--- src/rtl/boa_stage_mem_pkg.sv ---
// Shared constants for the Boa32 MEM stage: access sizes, trap causes,
// opcodes, FSM state encodings and the access-size lane mask helper.
// Optional build macro: BOA_MEM_MISALIGN_SPLIT_EN (adds the SPLIT state).
package boa_stage_mem_pkg;

  localparam logic [1:0] RV_MEM_BYTE = 2'b00;
  localparam logic [1:0] RV_MEM_HALF = 2'b01;
  localparam logic [1:0] RV_MEM_WORD = 2'b10;

  localparam logic [3:0] CAUSE_LOAD_MISALIGN  = 4'd4;
  localparam logic [3:0] CAUSE_LOAD_FAULT     = 4'd5;
  localparam logic [3:0] CAUSE_STORE_MISALIGN = 4'd6;
  localparam logic [3:0] CAUSE_STORE_FAULT    = 4'd7;

  localparam logic [6:0] OPC_LOAD  = 7'b0000011;
  localparam logic [6:0] OPC_STORE = 7'b0100011;

  typedef logic [1:0] mem_state_t;

  localparam mem_state_t ST_IDLE  = 2'd0;
  localparam mem_state_t ST_WAIT  = 2'd1;
  localparam mem_state_t ST_HOLD  = 2'd2;
`ifdef BOA_MEM_MISALIGN_SPLIT_EN
  localparam mem_state_t ST_SPLIT = 2'd3;
`endif

  // Byte-lane mask of an access before it is shifted to its address offset.
  function automatic logic [3:0] size_mask(input logic [1:0] size);
    case (size)
      RV_MEM_BYTE: return 4'b0001;
      RV_MEM_HALF: return 4'b0011;
      default:     return 4'b1111;
    endcase
  endfunction

endpackage

--- src/rtl/boa_mem_align.sv ---
// Combinational lane logic for the MEM stage: byte enables, store data
// placement, load lane extraction with sign/zero extension, misalign flag.
// With BOA_MEM_MISALIGN_SPLIT_EN it also produces the second-word lanes and
// assembles loads from a {second, first} word pair.
module boa_mem_align
  import boa_stage_mem_pkg::*;
(
  input  logic [1:0]  offset,
  input  logic [1:0]  size,
  input  logic        is_unsigned,
  input  logic [31:0] store_val,
  input  logic [31:0] rdata_lo,
`ifdef BOA_MEM_MISALIGN_SPLIT_EN
  input  logic [31:0] rdata_hi,
  output logic [3:0]  be_hi,
  output logic [31:0] wdata_hi,
`endif
  output logic [3:0]  be,
  output logic [31:0] wdata,
  output logic [31:0] load_val,
  output logic        misaligned
);

  logic [31:0] lane;
`ifdef BOA_MEM_MISALIGN_SPLIT_EN
  logic [7:0]  be8;
  logic [63:0] wide_wdata;
`endif

  // Lane placement for stores and extraction/extension for loads.
  always_comb begin
    misaligned = ((size == RV_MEM_HALF) && offset[0]) ||
                 (size[1] && (offset != 2'b00));

    case (size)
      RV_MEM_BYTE: wdata = {4{store_val[7:0]}};
      RV_MEM_HALF: wdata = {2{store_val[15:0]}};
      default:     wdata = store_val;
    endcase

`ifdef BOA_MEM_MISALIGN_SPLIT_EN
    be8        = {4'b0000, size_mask(size)} << offset;
    be         = be8[3:0];
    be_hi      = be8[7:4];
    wide_wdata = {32'h0, store_val} << {offset, 3'b000};
    wdata_hi   = wide_wdata[63:32];
    if (misaligned) wdata = wide_wdata[31:0];
    lane       = 32'({rdata_hi, rdata_lo} >> {offset, 3'b000});
`else
    be   = size_mask(size) << offset;
    lane = rdata_lo >> {offset, 3'b000};
`endif

    case (size)
      RV_MEM_BYTE: load_val = is_unsigned ? {24'h0, lane[7:0]}
                                          : {{24{lane[7]}}, lane[7:0]};
      RV_MEM_HALF: load_val = is_unsigned ? {16'h0, lane[15:0]}
                                          : {{16{lane[15]}}, lane[15:0]};
      default:     load_val = lane;
    endcase
  end

endmodule

--- src/rtl/boa_stage_mem.sv ---
// Boa32 MEM pipeline stage: EX/MEM barrier register, single-master data bus
// access with ready handshake, load extension, misalign/fault traps, and a
// HOLD state that keeps completed load data across downstream stalls.
// Optional build macro: BOA_MEM_MISALIGN_SPLIT_EN splits misaligned accesses
// into two aligned word accesses instead of trapping.
module boa_stage_mem
  import boa_stage_mem_pkg::*;
(
  input  logic        clk,
  input  logic        rst_n,
  input  logic        clear,
  input  logic        d_valid,
  input  logic [30:0] d_pc,
  input  logic [31:0] d_insn,
  input  logic        d_use_rd,
  input  logic [31:0] d_rs1_val,
  input  logic [31:0] d_rs2_val,
  input  logic        d_trap,
  input  logic [3:0]  d_cause,
  output logic        q_valid,
  output logic [30:0] q_pc,
  output logic [31:0] q_insn,
  output logic        q_use_rd,
  output logic [31:0] q_rs1_val,
  output logic        q_trap,
  output logic [3:0]  q_cause,
  output logic        bus_re,
  output logic [3:0]  bus_we,
  output logic [29:0] bus_addr,
  output logic [31:0] bus_wdata,
  input  logic [31:0] bus_rdata,
  input  logic        bus_ready,
  input  logic        bus_fault,
  input  logic        fw_stall_mem,
  output logic        fw_busy_mem,
  output logic        fw_rd
);

  logic        r_valid, r_use_rd, r_trap;
  logic [30:0] r_pc;
  logic [31:0] r_insn, r_rs1_val, r_rs2_val;
  logic [3:0]  r_cause;
  mem_state_t  state, state_nx;
  logic [31:0] r_ldata;
  logic        r_lfault, r_flush;

  logic        load_barrier, is_load, is_store, is_mem, kill;
  logic        req_idle, req_active, done_final, fault_now;
  logic        mis_trap, new_trap;
  logic [3:0]  new_cause;
  logic [3:0]  be;
  logic [31:0] wdata, load_val;
  logic        misaligned;

`ifdef BOA_MEM_MISALIGN_SPLIT_EN
  logic [31:0] r_lo;
  logic        r_fault1, second, first_done;
  logic [3:0]  be_hi;
  logic [31:0] wdata_hi;
`endif

  assign load_barrier = !fw_stall_mem && !fw_busy_mem;
  assign is_load  = r_valid && !r_trap && (r_insn[6:0] == OPC_LOAD);
  assign is_store = r_valid && !r_trap && (r_insn[6:0] == OPC_STORE);
  assign is_mem   = is_load || is_store;
  assign kill     = clear || r_flush;

  boa_mem_align u_align (
    .offset      (r_rs1_val[1:0]),
    .size        (r_insn[13:12]),
    .is_unsigned (r_insn[14]),
    .store_val   (r_rs2_val),
`ifdef BOA_MEM_MISALIGN_SPLIT_EN
    .rdata_lo    (second ? r_lo : bus_rdata),
    .rdata_hi    (bus_rdata),
    .be_hi       (be_hi),
    .wdata_hi    (wdata_hi),
`else
    .rdata_lo    (bus_rdata),
`endif
    .be          (be),
    .wdata       (wdata),
    .load_val    (load_val),
    .misaligned  (misaligned)
  );

`ifdef BOA_MEM_MISALIGN_SPLIT_EN
  assign second     = (state == ST_SPLIT);
  assign req_idle   = (state == ST_IDLE) && is_mem && !kill;
  assign req_active = req_idle || (state == ST_WAIT) || second;
  assign first_done = req_active && bus_ready && misaligned && !second;
  assign done_final = req_active && bus_ready && !(misaligned && !second);
  assign fault_now  = done_final && (bus_fault || (second && r_fault1));
  assign mis_trap   = 1'b0;
  assign bus_addr   = second ? (r_rs1_val[31:2] + 30'd1) : r_rs1_val[31:2];
  assign bus_we     = (req_active && is_store) ? (second ? be_hi : be) : 4'b0000;
  assign bus_wdata  = second ? wdata_hi : wdata;
`else
  assign req_idle   = (state == ST_IDLE) && is_mem && !misaligned && !kill;
  assign req_active = req_idle || (state == ST_WAIT);
  assign done_final = req_active && bus_ready;
  assign fault_now  = done_final && bus_fault;
  assign mis_trap   = is_mem && misaligned;
  assign bus_addr   = r_rs1_val[31:2];
  assign bus_we     = (req_active && is_store) ? be : 4'b0000;
  assign bus_wdata  = wdata;
`endif

  assign bus_re      = req_active && is_load;
  assign fw_busy_mem = req_active && !done_final;

  assign new_trap  = mis_trap || fault_now || ((state == ST_HOLD) && r_lfault);
  assign new_cause = mis_trap ? (is_load ? CAUSE_LOAD_MISALIGN : CAUSE_STORE_MISALIGN)
                              : (is_load ? CAUSE_LOAD_FAULT : CAUSE_STORE_FAULT);

  assign q_valid   = r_valid && !kill && !fw_busy_mem;
  assign q_pc      = r_pc;
  assign q_insn    = r_insn;
  assign q_use_rd  = r_use_rd;
  assign q_trap    = !kill && (r_trap || new_trap);
  assign q_cause   = (!r_trap && new_trap) ? new_cause : r_cause;
  assign q_rs1_val = (is_load && (state == ST_HOLD)) ? r_ldata :
                     (is_load && done_final)         ? load_val : r_rs1_val;
  assign fw_rd     = r_valid && r_use_rd && !is_store &&
                     (!is_load || done_final || (state == ST_HOLD));

  // Control half of the EX/MEM barrier; only valid/trap need a reset value.
  always_ff @(posedge clk) begin
    if (!rst_n) begin
      r_valid <= 1'b0;
      r_trap  <= 1'b0;
    end else if (load_barrier) begin
      r_valid <= d_valid;
      r_trap  <= d_trap;
    end
  end

  // Data half of the EX/MEM barrier, advancing with the control half.
  always_ff @(posedge clk) begin
    if (load_barrier) begin
      r_pc      <= d_pc;
      r_insn    <= d_insn;
      r_use_rd  <= d_use_rd;
      r_rs1_val <= d_rs1_val;
      r_rs2_val <= d_rs2_val;
      r_cause   <= d_cause;
    end
  end

  // Next-state logic: one bus transaction per instruction, then IDLE or HOLD.
  always_comb begin
    state_nx = state;
    case (state)
      ST_IDLE: begin
        if (req_idle) begin
          if (!bus_ready)      state_nx = ST_WAIT;
`ifdef BOA_MEM_MISALIGN_SPLIT_EN
          else if (misaligned) state_nx = ST_SPLIT;
`endif
          else if (fw_stall_mem) state_nx = ST_HOLD;
        end
      end
`ifdef BOA_MEM_MISALIGN_SPLIT_EN
      ST_SPLIT: begin
        if (bus_ready) state_nx = (kill || !fw_stall_mem) ? ST_IDLE : ST_HOLD;
      end
`endif
      ST_WAIT: begin
        if (bus_ready) begin
`ifdef BOA_MEM_MISALIGN_SPLIT_EN
          if (misaligned) state_nx = ST_SPLIT;
          else
`endif
          state_nx = (kill || !fw_stall_mem) ? ST_IDLE : ST_HOLD;
        end
      end
      ST_HOLD: begin
        if (!fw_stall_mem) state_nx = ST_IDLE;
      end
      default: state_nx = ST_IDLE;
    endcase
  end

  // State register plus a sticky kill that lives until the barrier advances,
  // so a cleared instruction never re-issues while stalled.
  always_ff @(posedge clk) begin
    if (!rst_n) begin
      state   <= ST_IDLE;
      r_flush <= 1'b0;
    end else begin
      state <= state_nx;
      if (load_barrier) r_flush <= 1'b0;
      else if (clear)   r_flush <= 1'b1;
    end
  end

  // Capture completed load data and fault status for HOLD and split assembly.
  always_ff @(posedge clk) begin
    if (done_final) begin
      r_ldata  <= load_val;
      r_lfault <= fault_now;
    end
`ifdef BOA_MEM_MISALIGN_SPLIT_EN
    if (first_done) begin
      r_lo     <= bus_rdata;
      r_fault1 <= bus_fault;
    end
`endif
  end

endmodule

--- config.mk ---
export PLATFORM = ihp-sg13g2
export DESIGN_NAME = boa_stage_mem
export DESIGN_NICKNAME = d
export VERILOG_FILES = /design/src/rtl/boa_stage_mem_pkg.sv /design/src/rtl/boa_mem_align.sv /design/src/rtl/boa_stage_mem.sv
export SDC_FILE = /design/constraint.sdc
export NUM_CORES = 1
export LEC_CHECK = 0
export BUFFER_PORTS_ARGS = -buffer_cell sg13g2_buf_2
export CAP_MARGIN = 20
export CORE_AREA = 18 18 230 233
export CTS_CLUSTER_SIZE = 6
export DETAILED_ROUTE_END_ITERATION = 16
export DIE_AREA = 0 0 248 251
export SETUP_SLACK_MARGIN = 0.5
export SLEW_MARGIN = 15
export SYNTH_ARGS = -nofsm -noshare
export SYNTH_HDL_FRONTEND = slang
export SYNTH_SLANG_ARGS = --single-unit
--- constraint.sdc ---
create_clock -name clk -period 2.4 [get_ports clk]
set_clock_uncertainty 0.05 [all_clocks]
set_input_delay 0.24 -clock clk [delete_from_list [all_inputs] [get_ports clk]]
set_output_delay 0.24 -clock clk [all_outputs]
set_load 0.02 [all_outputs]
Word level (Yosys, flattened, before mapping)
Index checks and enable logic that the tools add are counted.
{ "totals": {"wordCells": 91, "latch_bits": 0, "mem_bits_ro": 0, "reg_bits": 170, "n_memories": 0, "mem_bits_rw": 0, "input_bits": 172} }
{ "op_classes": {"n_eq_ne": 9, "multipliers": 0, "n_bitwise": 1, "n_div": 0, "reduce_logical": 48, "n_lt_le_gt_ge": 0, "muxes": 19, "add_sub_neg": 0, "n_shift": 2} }
{ "ops": {"columns": ["operator", "n"], "rows": [
  ["32-bit two-way mux", 4],
  ["32-bit one-hot mux with 2 select lines", 2],
  ["32-bit by 5-bit >> shifter with 32-bit output", 1],
  ["1-bit logical AND", 25],
  ["2-bit two-way mux", 9],
  ["1-bit logical OR", 10],
  ["1-bit zero test", 8],
  ["4-bit two-way mux", 2],
  ["4-bit one-hot mux with 2 select lines", 1],
  ["7-bit by 2-bit == test with 1-bit output (second input constant)", 1],
  ["7-bit by 6-bit == test with 1-bit output (second input constant)", 1],
  ["2-bit inequality test (second input constant)", 3],
  ["2-bit one-hot mux with 3 select lines", 1],
  ["2-bit by 1-bit == test with 1-bit output (second input constant)", 2],
  ["2-bit zero test", 2],
  ["4-bit AND reduction", 1],
  ["4-bit by 2-bit << shifter with 4-bit output", 1],
  ["3-bit inequality test (second input constant)", 1],
  ["2-bit == test (second input constant)", 1],
  ["2-bit nonzero test", 1],
  ["2-bit OR reduction", 1],
  ["1-bit NOT", 1]
]} }

Longest topological paths before layout
Gate-level depths: netlist of run 1.
{ "logic_depth": {"word_depth": 14, "depth_mapped": 10, "mapped_depth_nobuf": 5} }

Hierarchy
From an unflattened synthesis of run 1, not the netlist that was laid out.
{ "hier_totals": {"hier_cells": 750, "hier_area_um2": 15598.9} }
{ "modules_own_cells": {"columns": ["module", "cells_each", "instances", "area_per_inst_um2"], "rows": [
  ["boa_stage_mem", 556, 1, 13526.9],
  ["boa_mem_align", 194, 1, 2072.0]
]} }

Least setup slack after synthesis of run 1
No wires, ideal clock.
{ "synth_timing": {"kind": "flip-flop to output port", "from": "register r_insn[2], in the netlist q_insn[2]", "to": "output q_rs1_val[21]", "path_stages_with_launch": 9, "path_slack_ps": 635, "n_path_buf": 3, "arrival_ps": 1475, "t_required_ps": 2110, "path_cell_list": "dfrbpq_1 -> or4_1 -> buf_4 -> or4_1 -> buf_2 -> a21oi_2 -> a21oi_2 -> buf_4 -> a221oi_1"} }
{ "synth_between": {"elab_chain_cells": 11, "word_cells_on_any_way": 14} }
{ "synth_lines": {"columns": ["element", "line_no", "text"], "rows": [
  ["start, declared", "boa_stage_mem.sv:41", "logic [31:0] r_insn, r_rs1_val, r_rs2_val;"],
  ["start signal, assigned", "boa_stage_mem.sv:142", "r_insn <= d_insn;"],
  ["7-bit by 2-bit == test with 1-bit output / 7-bit by 6-bit == test with 1-bit output (equally long branches)", "boa_stage_mem.sv:63, boa_stage_mem.sv:64", null],
  ["1-bit logical AND, on equally long branches", "boa_stage_mem.sv:63, boa_stage_mem.sv:64", null],
  ["1-bit logical OR", "boa_stage_mem.sv:65", "assign is_mem = is_load || is_store;"],
  ["1-bit logical AND (3 in a row)", "boa_stage_mem.sv:99", "assign req_idle = (state == ST_IDLE) && is_mem && !misaligned && !kill;"],
  ["1-bit logical OR", "boa_stage_mem.sv:100", "assign req_active = req_idle || (state == ST_WAIT);"],
  ["1-bit logical AND", "boa_stage_mem.sv:101", "assign done_final = req_active && bus_ready;"],
  ["1-bit logical AND", "boa_stage_mem.sv:123", "(is_load && done_final) ? load_val : r_rs1_val;"],
  ["32-bit two-way mux", "boa_stage_mem.sv:123", null],
  ["32-bit two-way mux *", "boa_stage_mem.sv:122", "assign q_rs1_val = (is_load && (state == ST_HOLD)) ? r_ldata :"],
  ["end, declared", "boa_stage_mem.sv:24", "output logic [31:0] q_rs1_val,"]
]} }
Every way passes the cells marked *; elsewhere a longest branch is shown, timed or not.

Worst setup path after layout of run 1
{ "layout_timing": {"from": "register r_insn[4], in the netlist q_insn[4]", "to": "output q_rs1_val[18]"} }
Same word-level chain as after synthesis.

==> out/results.txt, run 1 <==
Post-route DRC: 0
Number of vias in the routed layout: 8108
Final hold violation count: 0
Longest Clk Path Bufs: 3
Ports: 343
Yosys reg bits: 170
Post-Synthesis Cells: 804
Initial Util: 0.3458
Critical path launch point type: flip-flop
Layout Utilization: 0.5407
Status: complete, but fails checks
Seq pwr share: 0.496
Comb pwr share: 0.147
Largest net degree at the start of global routing: 17
Multi-input logic area: 6256 um^2
Final setup violation count: 0
Total congestion overflow: 0
Num CTS Buffers: 49
Vias in the first global route: 8646
Number of diodes: 0
Pwr per Cell Area: 344.7 nW/um^2
CP required: 2.11 ns
Top-area cell type share of the netlist area: 0.5374
HP Class: in -> reg
Hold endpoint: r_rs2_val[28]
Total die area: 62250 um^2
Worst VDD drop: 9.167 mV
Metal3 Track Usage GR: 0.1623
Fin crit share: 0.8731
RSZ-0062 raised after global routing: yes
H-Tree Depth: 5
Rows: 56
Vias/cell: 5.303
Max-fanout violation count: 1
Routed WL: 46180 um
Reg2reg setup slack: 0.36 ns
GRT Total Usage: 0.09579
Critical path class: reg -> out
Final #Nets: 1693
Syn_area_per_cell: 19.27 um^2
Die Wd: 248 um
Worst EP arrival: 1.81 ns
Initial antenna violation count: 0
Internal power: 0.006636 W
# fillers: 2372
R2r worst-path depth: 17
Max-cap violations: 0
Die Y: 251 um
Actual slew at the worst max-slew pin: 0.3483 ns
Failing checks: max-fanout violations
CORE AREA: 44810 um^2
Sequential area share after synthesis: 0.5374
CTS clk-pin slew, worst paths: 0.03 ns
Metal2 GRT Util: 0.2249
Design Area, Final: 24230 um^2
Critical Path Fanout Max: 5
Period minus WS final: 2.095 ns
Metal4 Use GR: 0.002907
Netlist cell types: 32
First-pass GRT wire length: 66460 um
Post-synth top area cell: dfrbpq_1
Switching share of power: 0.2050
CP endpoint kind: output pin
Layer with the highest usage: Metal2
Max-slew violations: 0
Worst relative slew slack: 0.8611
Hold Path Cell Cnt: 2
Reg2reg start: r_rs1_val[0]
TNS Setup: 0 ns
Cell Area, Synth: 15500 um^2
TritonRoute pass-1 iters: 4
TAP cells: 0
Fmax: 0.4772 GHz
Sw power: 0.001712 W
Hold_sp: d_rs2_val[28]
Synth Warn #: 1
Share of layout cells above drive strength 1: 0.3113
TritonCTS Sinks: 170
Worst-Skew Late Latency: 0.37 ns
Detailed placement HPWL: 35130 um
DRT antenna net count: 0
Synth area leaders: dfrbpq_1 (54%), mux2_1 (18%), nand2_1 (3.5%)
Clock share of power: 0.357
R2r endpoint: r_ldata[11]
Input/output buffers: 342
Static leakage: 1505 nW
CTS tree: built
Per-cell routed wire length: 30.20 um
Layout overhead on the synthesized area: 56.33%
DR iter-0 viols: 363
Reg area: 8337 um^2
DP Area: 19540 um^2
CTS Root Cell: buf_8
Gpl congestion: 0.6052
==> cell families (layout without fill, tap and decap cells) <==
group                  after synthesis  in the layout  share of synthesized area
and+or+nand+nor                    218            218                     0.1247
DFF                                170            170                     0.5374
muxes                              158            158                     0.1876
buffers and inverters              130            686                    0.06416
AOI/OAI and AO/OA                  127            127                    0.08568
other                                1            170                  0.0004683
==> per-stage QoR <==
step	hold slack (ns)	instances	setup slack, ns	total power, W
after floorplan	0.2126	973	0.6346	0.004735
after global placement	0.2235	1288	0.4566	0.005177
after detailed placement	0.2292	1288	0.3921	0.005186
after CTS	0.0001030	1519	0.3079	0.008364
after global routing	-0.001160	1529	0.1781	0.008629
final	0.01969	1529	0.3045	0.008350
==> cell usage in the layout, fill, tap and decap left out, drive strengths merged <==
cell         Yosys  routed
a21o             2       2
a21oi           34      34
a221oi          26      26
a22oi            9       9
and2            22      22
and3             2       2
buf            100     520
dfrbpq         170     170
dlygate4sd3      0     126
inv             30      40
mux2           156     156
mux4             2       2
nand2           75      75
nand2b           6       6
nand3           25      25
nand3b          10      10
nand4            9       9
nor2            30      30
nor2b           13      13
nor3             5       5
nor4             6       6
o21ai           56      56
or2              4       4
or3              8       8
or4              3       3
tiehi            1     170
==> state kept, by name, indices dropped and copies added, names as in the netlist <==
name	count
r_lfault	1
r_valid	1
state	2
r_rs1_val	32
q_pc	31
r_trap	1
r_flush	1
q_use_rd	1
r_rs2_val	32
r_cause	4
q_insn	32
r_ldata	32
==> what timing repair did <==
action                                 in CTS  in global routing
resized for setup                          76                 36
setup buffers                              48                  8
setup endpoints to repair                  40                138
pin swaps                                  32                 12
endpoints found under the hold margin     126                  2
hold buffers                              124                  2
==> cell type report <==
class,instances,area share
flip-flops and latches,170,0.3441
clock buffers,49,0.06209
clock inverters,10,0.002247
multi-input cells,503,0.2582
repair buffers,597,0.2756
tie cells,170,0.05093
inverters,30,0.006741
==> layer usage <==
metal / up-vias / wire, um
Metal1: 4186 / -
Metal2: 3778 / 23000
Metal3: 140 / 22100
Metal4: 4 / 1056
Metal5: - / 19
==> Yosys cell counts <==
library cell,instances
a21o_1,2
a21oi_1,32
a21oi_2,2
a221oi_1,26
a22oi_1,9
and2_1,22
and3_1,2
buf_1,71
buf_2,21
buf_4,7
buf_8,1
dfrbpq_1,170
inv_1,30
mux2_1,156
mux4_1,2
nand2_1,75
nand2b_1,6
nand3_1,25
nand3b_1,10
nand4_1,9
nor2_1,27
nor2_2,3
nor2b_1,13
nor3_1,4
nor3_2,1
nor4_1,5
nor4_2,1
o21ai_1,56
or2_1,4
or3_1,8
or4_1,3
tiehi,1
==> critical path, cell delays in order (launching register included) <==
cell and delay (ns):
dfrbpq_2 0.18, or4_1 0.22, or4_1 0.22, buf_1 0.10
nor2_2 0.07, buf_2 0.10, a21oi_2 0.06, buf_8 0.11
a221oi_1 0.20, buf_2 0.16
==> power groups by stage <==
stage               Combinational [W]  Sequential [W]  Clock (W)
global placement              0.00102         0.00416          0
global route                  0.00131         0.00416    0.00316
detailed placement            0.00102         0.00416          0
floorplan                    0.000559         0.00418          0
finish                        0.00123         0.00414    0.00298
CTS                           0.00120         0.00414    0.00303
==> worst max path at each step <==
stage,to,slack [ns],depth (start not counted),from
global placement,q_rs1_val[14],0.46,8,q_insn[2]
floorplan,q_rs1_val[21],0.63,8,q_insn[2]
global route,q_rs1_val[29],0.18,9,q_insn[4]
finish,q_rs1_val[18],0.30,9,q_insn[4]
detailed placement,q_rs1_val[9],0.39,8,q_insn[2]
CTS,q_rs1_val[29],0.31,8,q_insn[4]
Power figures use the tool's default switching activity.
==> inputs of run 2 (changes only) <==
- CORE_AREA: 18 18 230 233 -> 18 18 231 234
- DIE_AREA: 0 0 248 251 -> 0 0 249 252
- MAX_ROUTING_LAYER: not set -> Metal4
- SYNTH_HIERARCHICAL: not set -> 1
==> run 2 against run 1 <==
Against the previous run: cell count down 1.8%; flip-flop and latch count unchanged; global-route usage up 2.7 points; clock power about the same; largest power group unchanged; the flow still finishes with violations (max-fanout violations); clock-buffer cell count unchanged; largest cell class unchanged; routed wire length down 1.4%; setup slack better by 0.088 ns.
==> out/results.txt, run 2 <==
DRT antenna net count: 0 (unchanged)
RSZ-0062 raised after global routing: yes
Die Y: 252 um (+0.40%)
Worst relative slew slack: 0.8981 (+0.03696)
CP max stage delay: 0.24 ns (+0.02 ns)
Ys flop type: dfrbpq_1
Critical path launch point type: flip-flop
Synth cell count leaders: mux2_1 (202), dfrbpq_1 (170), nand2_1 (104)
Detailed placement HPWL: 33090 um (-5.8%)
Synth Warn #: 4 (+3)
Metal4 WL: 947 um (-10%)
CORE AREA: 45010 um^2 (+0.45%)
Pwr per Cell Area: 343.8 nW/um^2 (-0.26%)
Worst-Skew Late Latency: 0.38 ns (about the same)
HP Class: in -> reg
Number of diodes: 0 (unchanged)
Largest net degree at the start of global routing: 17 (unchanged)
Hold Path Cell Cnt: 2 (unchanged)
Slowest-stage cell, CP: or4_1
Most frequent cell after synthesis: mux2_1
GRT Total Usage: 0.1232 (+0.02746)
Failing checks: max-fanout violations
CTS clk-pin slew, worst paths: 0.03 ns (about the same)
R2r worst-path depth: 12 (-5)
DR iter-0 viols: 334 (-8.0%)
Fin crit share: 0.8364 (-0.03672)
Longest Clk Path Bufs: 3 (unchanged)
TritonRoute pass-1 iters: 4 (unchanged)
First-pass GRT wire length: 63230 um (-4.9%)
Post-synth top area cell: dfrbpq_1
Actual slew at the worst max-slew pin: 0.2556 ns (-0.09267 ns)
Period minus WS final: 2.007 ns (-0.08812 ns)
Total congestion overflow: 0 (unchanged)
Netlist cell types: 32 (unchanged)
H-Tree Depth: 5 (unchanged)
Status: complete, but fails checks
Commonest non-fill, non-tap cell in the layout: buf_2
Worst EP arrival: 1.72 ns (-0.09 ns)
Input/output buffers: 342 (unchanged)
CTS Root Cell: buf_8
CP dominant cell by count: buf_2
Max-fanout violation count: 1 (unchanged)
Vias in the first global route: 8317 (-3.8%)
Gpl congestion: 0.7673 (+27%)
Rows: 56 (unchanged)
Worst VDD drop: 9.373 mV (+2.3%)
Ports: 343 (unchanged)
CTS tree: built
Critical Path, Cell by Cell: or4_1, nor4_2, buf_2, buf_1, and3_2, buf_8, buf_16, a22oi_1, nand2_1, buf_2
Most frequent cells in the layout: buf_2 (344), mux2_1 (202), tiehi (170), dfrbpq_1 (162), dlygate4sd3_1 (131)
CP endpoint kind: output pin
Final hold violation count: 0 (unchanged)
Vias/cell: 5.174 (-2.4%)
TritonCTS Sinks: 170 (unchanged)
Num CTS Buffers: 49 (unchanged)
Layout Utilization: 0.5486 (+0.007959)
Post-Synthesis Cells: 750 (-6.7%)
Syn_area_per_cell: 20.80 um^2 (+7.9%)
Sequential area share after synthesis: 0.5339 (-0.003529)
Per-cell routed wire length: 30.32 um (+0.39%)
Initial Util: 0.3466 (+0.0007363)
Share of layout cells above drive strength 1: 0.3389 (+0.02757)
Post-route DRC: 0 (unchanged)
Initial antenna violation count: 0 (unchanged)
Wl on Metal2: 23880 um (+3.8%)
Number of vias in the routed layout: 7771 (-4.2%)
Static leakage: 1497 nW (-0.52%)
Critical Path Fanout Max: 8 (+3)
TNS Setup: 0 ns (unchanged)
Die Wd: 249 um (+0.40%)
Cell Area, Synth: 15600 um^2 (+0.67%)
Final setup violation count: 0 (unchanged)
Fmax: 0.4982 GHz (+4.4%)
Top-area cell type share of the netlist area: 0.5339 (-0.003529)
TAP cells: 0 (unchanged)
# fillers: 2409 (+1.6%)
Reg2reg setup slack: 0.57 ns (+0.21 ns)
Max-cap violations: 0 (unchanged)
Layout overhead on the synthesized area: 58.29%
Final #Nets: 1666 (-1.6%)
Max-slew violations: 0 (unchanged)
Routed WL: 45540 um (-1.4%)
Total die area: 62750 um^2 (+0.80%)
CP required: 2.11 ns (about the same)
Critical path class: reg -> out
Synth area leaders: dfrbpq_1 (53%), mux2_1 (23%), nand2_1 (4.8%)
Metal3 routed WL: 20720 um (-6.3%)
Yosys reg bits: 170 (unchanged)
-- run 2: changes by cell type in the layout (fill, tap and decap cells not counted), sizes merged, moves of 12 or more --
cell	delta
mux2	+47
nand2	+39
o21ai	-35
a22oi	+26
inv	-23
nand3	-22
a221oi	-18
nor2	-15
a21oi	-12
-- run 2: where the power goes --
part	switching, W	internal [W]
sequential	0.000119	0.00407
clock	0.000999	0.00199
combinational	0.000630	0.000679
total	0.00175	0.00674
-- run 2: metrics by stage --
stage	total power (W)	worst slack, ns	area [um^2]	std cells	hold slack, ns
2_1_floorplan	0.004839	0.5241	16830	919	0.2416
3_3_place_gp	0.005267	0.4201	19510	1245	0.2577
3_5_place_dp	0.005281	0.3954	19510	1245	0.2602
4_1_cts	0.008467	0.3699	23670	1447	0.0001813
5_1_grt	0.008801	0.2670	24690	1502	0.01269
6_report	0.008489	0.3927	24690	1502	0.02549
-- run 2: cell families (layout without fill, tap and decap cells) --
logic type                after synthesis  in the layout  synth area share
xor gates and xnor gates                1              1         0.0009305
other                                   1            170         0.0004653
DFF                                   170            170            0.5339
buffers and inverters                  95            678           0.06618
AOI/OAI and AO/OA                      88             88           0.05842
muxes                                 203            203            0.2362
and+or+nand+nor                       192            192            0.1039
-- run 2: critical path: cells and delay by family, from the launching register on --
kind            cells  cell delay, ns
compound gates      1            0.08
simple gates        4            0.60
flops               1            0.18
buf+inv             5            0.50
-- run 2: timing repair --
| action | CTS | global route |
|---|---|---|
| hold buffers | 92 | 39 |
| gates cloned | 0 | 0 |
| pin swaps | 63 | 23 |
| setup buffers | 51 | 16 |
| setup endpoints to repair | 44 | 130 |
| endpoints found under the hold margin | 93 | 39 |
| gates resized for setup | 111 | 38 |
-- run 2: final timing paths --
path	endpoint	startpoint
worst max register to register	state[1]	r_rs1_val[1]
worst max-delay path	q_rs1_val[6]	q_insn[4]
worst min register to register	q_insn[29]	q_insn[29]
worst min-delay path	q_insn[13]	d_insn[13]
-- run 2: area by class of cell --
cell class / instances / area [um^2] / share of cell area
clock buffer: 49 / 1504 / 0.06091
clock inverter: 10 / 54.43 / 0.002204
inverter: 7 / 39.92 / 0.001616
multi-input combinational: 484 / 6376 / 0.2582
sequential: 170 / 8343 / 0.3378
tie: 170 / 1234 / 0.04996
timing repair buffer: 612 / 7143 / 0.2893
-- run 2: layer usage --
metal   part of all wire  GRT usage  up-vias
Metal1                 -          -     4044
Metal2              0.52     0.2101     3590
Metal3              0.45     0.1523      137
Metal4             0.021  0.0002039        0
Metal5                 0          -        -
==> inputs of run 3 (changes only) <==
- ABC_AREA: not set -> 1
- CORE_AREA: 18 18 231 234 -> 18 18 239 242
- DIE_AREA: 0 0 249 252 -> 0 0 257 260
- clock period: 2.4 -> 1.85 ns (I/O delays scaled with it)
==> run 3 against run 2 <==
Against the previous run: the run ends with max-fanout violations, negative setup slack unresolved; combinational power grew 72%; sequential power is 31% higher; global-route usage rose by 0.72 points.
==> out/results.txt, run 3 <==
Worst VDD drop: 9.112 mV (-2.8%)
Vias/cell: 5.217 (+0.84%)
Worst EP arrival: 1.70 ns (-0.02 ns)
TAP cells: 0 (unchanged)
Critical Path, Cell by Cell: a21oi_2, buf_1, buf_1, buf_1, buf_1, buf_1, buf_1, buf_1, buf_1, buf_1, buf_1, o21ai_1, nor2b_2, buf_8
Fin crit share: 1.047
DR iter-0 viols: 574 (+72%)
First-pass GRT wire length: 71440 um (+13%)
Max-cap violations: 0 (unchanged)
Ys flop type: dfrbpq_1
Input/output buffers: 342 (unchanged)
Yosys reg bits: 170 (unchanged)
Rows: 59 (+5.4%)
CTS tree: built
Minimum setup slack in the final design: -0.08760 ns (-0.4803 ns)
Longest Clk Path Bufs: 3 (unchanged)
Worst relative slew slack: 0.9156 (+0.01753)
Most frequent cells in the layout: buf_2 (314), mux2_1 (177), tiehi (170), dfrbpq_1 (159), dlygate4sd3_1 (136)
Crit path capture: bus_we[2]
CTS Root Cell: buf_8
TritonCTS Sinks: 170 (unchanged)
Max-fanout violation count: 1 (unchanged)
R2r worst-path depth: 17 (+5)
Initial Util: 0.3418 (-0.004792)
Total congestion overflow: 0 (unchanged)
Design Area, Final: 29130 um^2 (+18%)
HP Class: in -> reg
H-Tree Depth: 5 (unchanged)
Period minus WS final: 1.938 ns
Routed WL: 51880 um (+14%)
Status: complete, but fails checks
CP endpoint kind: output pin
Synth cell count leaders: nand2_1 (233), mux2_1 (177), dfrbpq_1 (170)
Multi-input logic area: 7339 um^2 (+15%)
GRT Total Usage: 0.1305 (+0.007231)
Total die area: 66820 um^2 (+6.5%)
Syn_area_per_cell: 18.35 um^2 (-12%)
Initial antenna violation count: 0 (unchanged)
RSZ-0062 raised after global routing: yes
R2r endpoint: r_rs2_val[9]
Worst-Skew Late Latency: 0.37 ns (about the same)
Number of vias in the routed layout: 9109 (+17%)
CORE AREA: 49140 um^2 (+9.2%)
Most frequent cell after synthesis: nand2_1
Fmax: 0.5161 GHz
Synth Warn #: 4 (unchanged)
Die Wd: 257 um (+3.2%)
Actual slew at the worst max-slew pin: 0.2116 ns (-0.04397 ns)
Post-Synthesis Cells: 915 (+22%)
Layout overhead on the synthesized area: 73.44%
DRT antenna net count: 0 (unchanged)
Final setup violation count: 24 (+24)
Vias in the first global route: 9242 (+11%)
Metal4 Use GR: 0.003568 (+0.003364)
Critical path class: reg -> out
Gpl congestion: 0.7799 (+1.6%)
Layout Utilization: 0.5928 (+0.04420)
Number of diodes: 0 (unchanged)
Final #Nets: 1910 (+15%)
Critical Path Fanout Max: 5 (-3)
Metal3 Track Usage GR: 0.1425 (-0.009740)
CP required: 1.62 ns (-0.49 ns)
Cell Area, Synth: 16790 um^2 (+7.7%)
# fillers: 2354 (-2.3%)
Top-area cell type share of the netlist area: 0.4959 (-0.03799)
Die Y: 260 um (+3.2%)
Crit. Startpoint: r_rs1_val[0]
Post-route DRC: 0 (unchanged)
Synth area leaders: dfrbpq_1 (50%), mux2_1 (19%), nand2_1 (10%)
CP dominant cell by count: buf_1
Failing checks: max-fanout violations, negative setup slack
Layer with the highest usage: Metal2
Detailed placement HPWL: 35720 um (+7.9%)
Commonest non-fill, non-tap cell in the layout: buf_2
Critical path launch point type: flip-flop
Share of layout cells above drive strength 1: 0.4038 (+0.06490)
Slowest-stage cell, CP: dfrbpq_2
Final Power: 0.01162 W (+37%)
Static leakage: 1604 nW (+7.1%)
Reg2reg start: r_valid
Reg area: 8348 um^2 (about the same)
TritonRoute pass-1 iters: 5 (+1)
CTS clk-pin slew, worst paths: 0.03 ns (about the same)
Largest net degree at the start of global routing: 17 (unchanged)
Post-synth top area cell: dfrbpq_1
Netlist cell types: 28 (-13%)
Pwr per Cell Area: 399.0 nW/um^2 (+16%)
Metal2 GRT Util: 0.2424 (+0.03232)
Max-slew violations: 0 (unchanged)
Per-cell routed wire length: 29.72 um (-2.0%)
Ports: 343 (unchanged)
CP max stage delay: 0.23 ns (about the same)
Reg2reg setup slack: 0.13 ns (-0.44 ns)
Final hold violation count: 0 (unchanged)
Num CTS Buffers: 49 (unchanged)
DP Area: 20650 um^2 (+5.8%)
Sequential area share after synthesis: 0.4959 (-0.03799)
run 3: final cells by class:
| class | count | share of cell area |
|---|---|---|
| multi-input combinational | 608 | 0.2520 |
| clock buffer | 49 | 0.05164 |
| inverter | 38 | 0.009530 |
| clock inverter | 10 | 0.001869 |
| sequential | 170 | 0.2866 |
| timing repair buffer | 701 | 0.3560 |
| tie | 170 | 0.04236 |
run 3: where the power goes:
| group | internal [W] | switching [W] | total (W) |
|---|---|---|---|
| sequential | 0.00530 | 0.000176 | 0.00548 |
| clock | 0.00258 | 0.00131 | 0.00389 |
| combinational | 0.00127 | 0.000985 | 0.00225 |
| total | 0.00915 | 0.00247 | 0.0116 |
run 3: per-layer routing:
metal	wire length (um)	vias up	share of wire
Metal1	-	4639	-
Metal2	28690	4194	0.55
Metal3	20900	276	0.40
Metal4	2295	0	0.044
Metal5	0	-	0
run 3: how the worst min path moves through the flow:
stage / depth (start not counted) / from / endpoint / slack (ns)
final: 3 / rst_n / state[1] / 0.04
after CTS: 3 / rst_n / state[1] / 0.001
after detailed placement: 2 / r_lfault / r_lfault / 0.24
after global placement: 2 / r_lfault / r_lfault / 0.23
after global routing: 3 / rst_n / r_trap / 0.03
after floorplan: 2 / r_lfault / r_lfault / 0.22
run 3: worst max-delay path, delay by kind of cell (launching register included):
kind,cells,cell delay [ns]
buffers and inverters,11,0.73
DFF,1,0.23
and+or+nand+nor,1,0.15
AOI/OAI and AO/OA,2,0.21
run 3: what timing repair did:
item | in CTS | in global routing
gates cloned | 0 | 0
setup buffers | 72 | 53
endpoints found under the hold margin | 136 | 0
hold buffers | 136 | 0
resized for setup | 281 | 166
pin swaps | 60 | 40
setup endpoints to repair | 228 | 239
run 3: cell families (layout without fill, tap and decap cells):
logic type | after synthesis | count (layout) | share of synthesized area
buf+inv | 136 | 798 | 0.1022
flops | 170 | 170 | 0.4959
other cells | 1 | 170 | 0.0004322
simple gates | 374 | 374 | 0.1793
compound gates | 57 | 57 | 0.03090
mux | 177 | 177 | 0.1912
run 3: per-stage QoR:
| step | worst slack (ns) | std cells | hold slack [ns] | TNS [ns] |
|---|---|---|---|---|
| after global placement | 0.1520 | 1426 | 0.2283 | 0 |
| after floorplan | 0.3884 | 1084 | 0.2161 | 0 |
| after CTS | -0.01537 | 1693 | 0.001301 | -0.07408 |
| final | -0.08760 | 1746 | 0.04212 | -0.4779 |
| after global routing | -0.2016 | 1746 | 0.03134 | -4.943 |
| after detailed placement | 0.1550 | 1426 | 0.2366 | 0 |
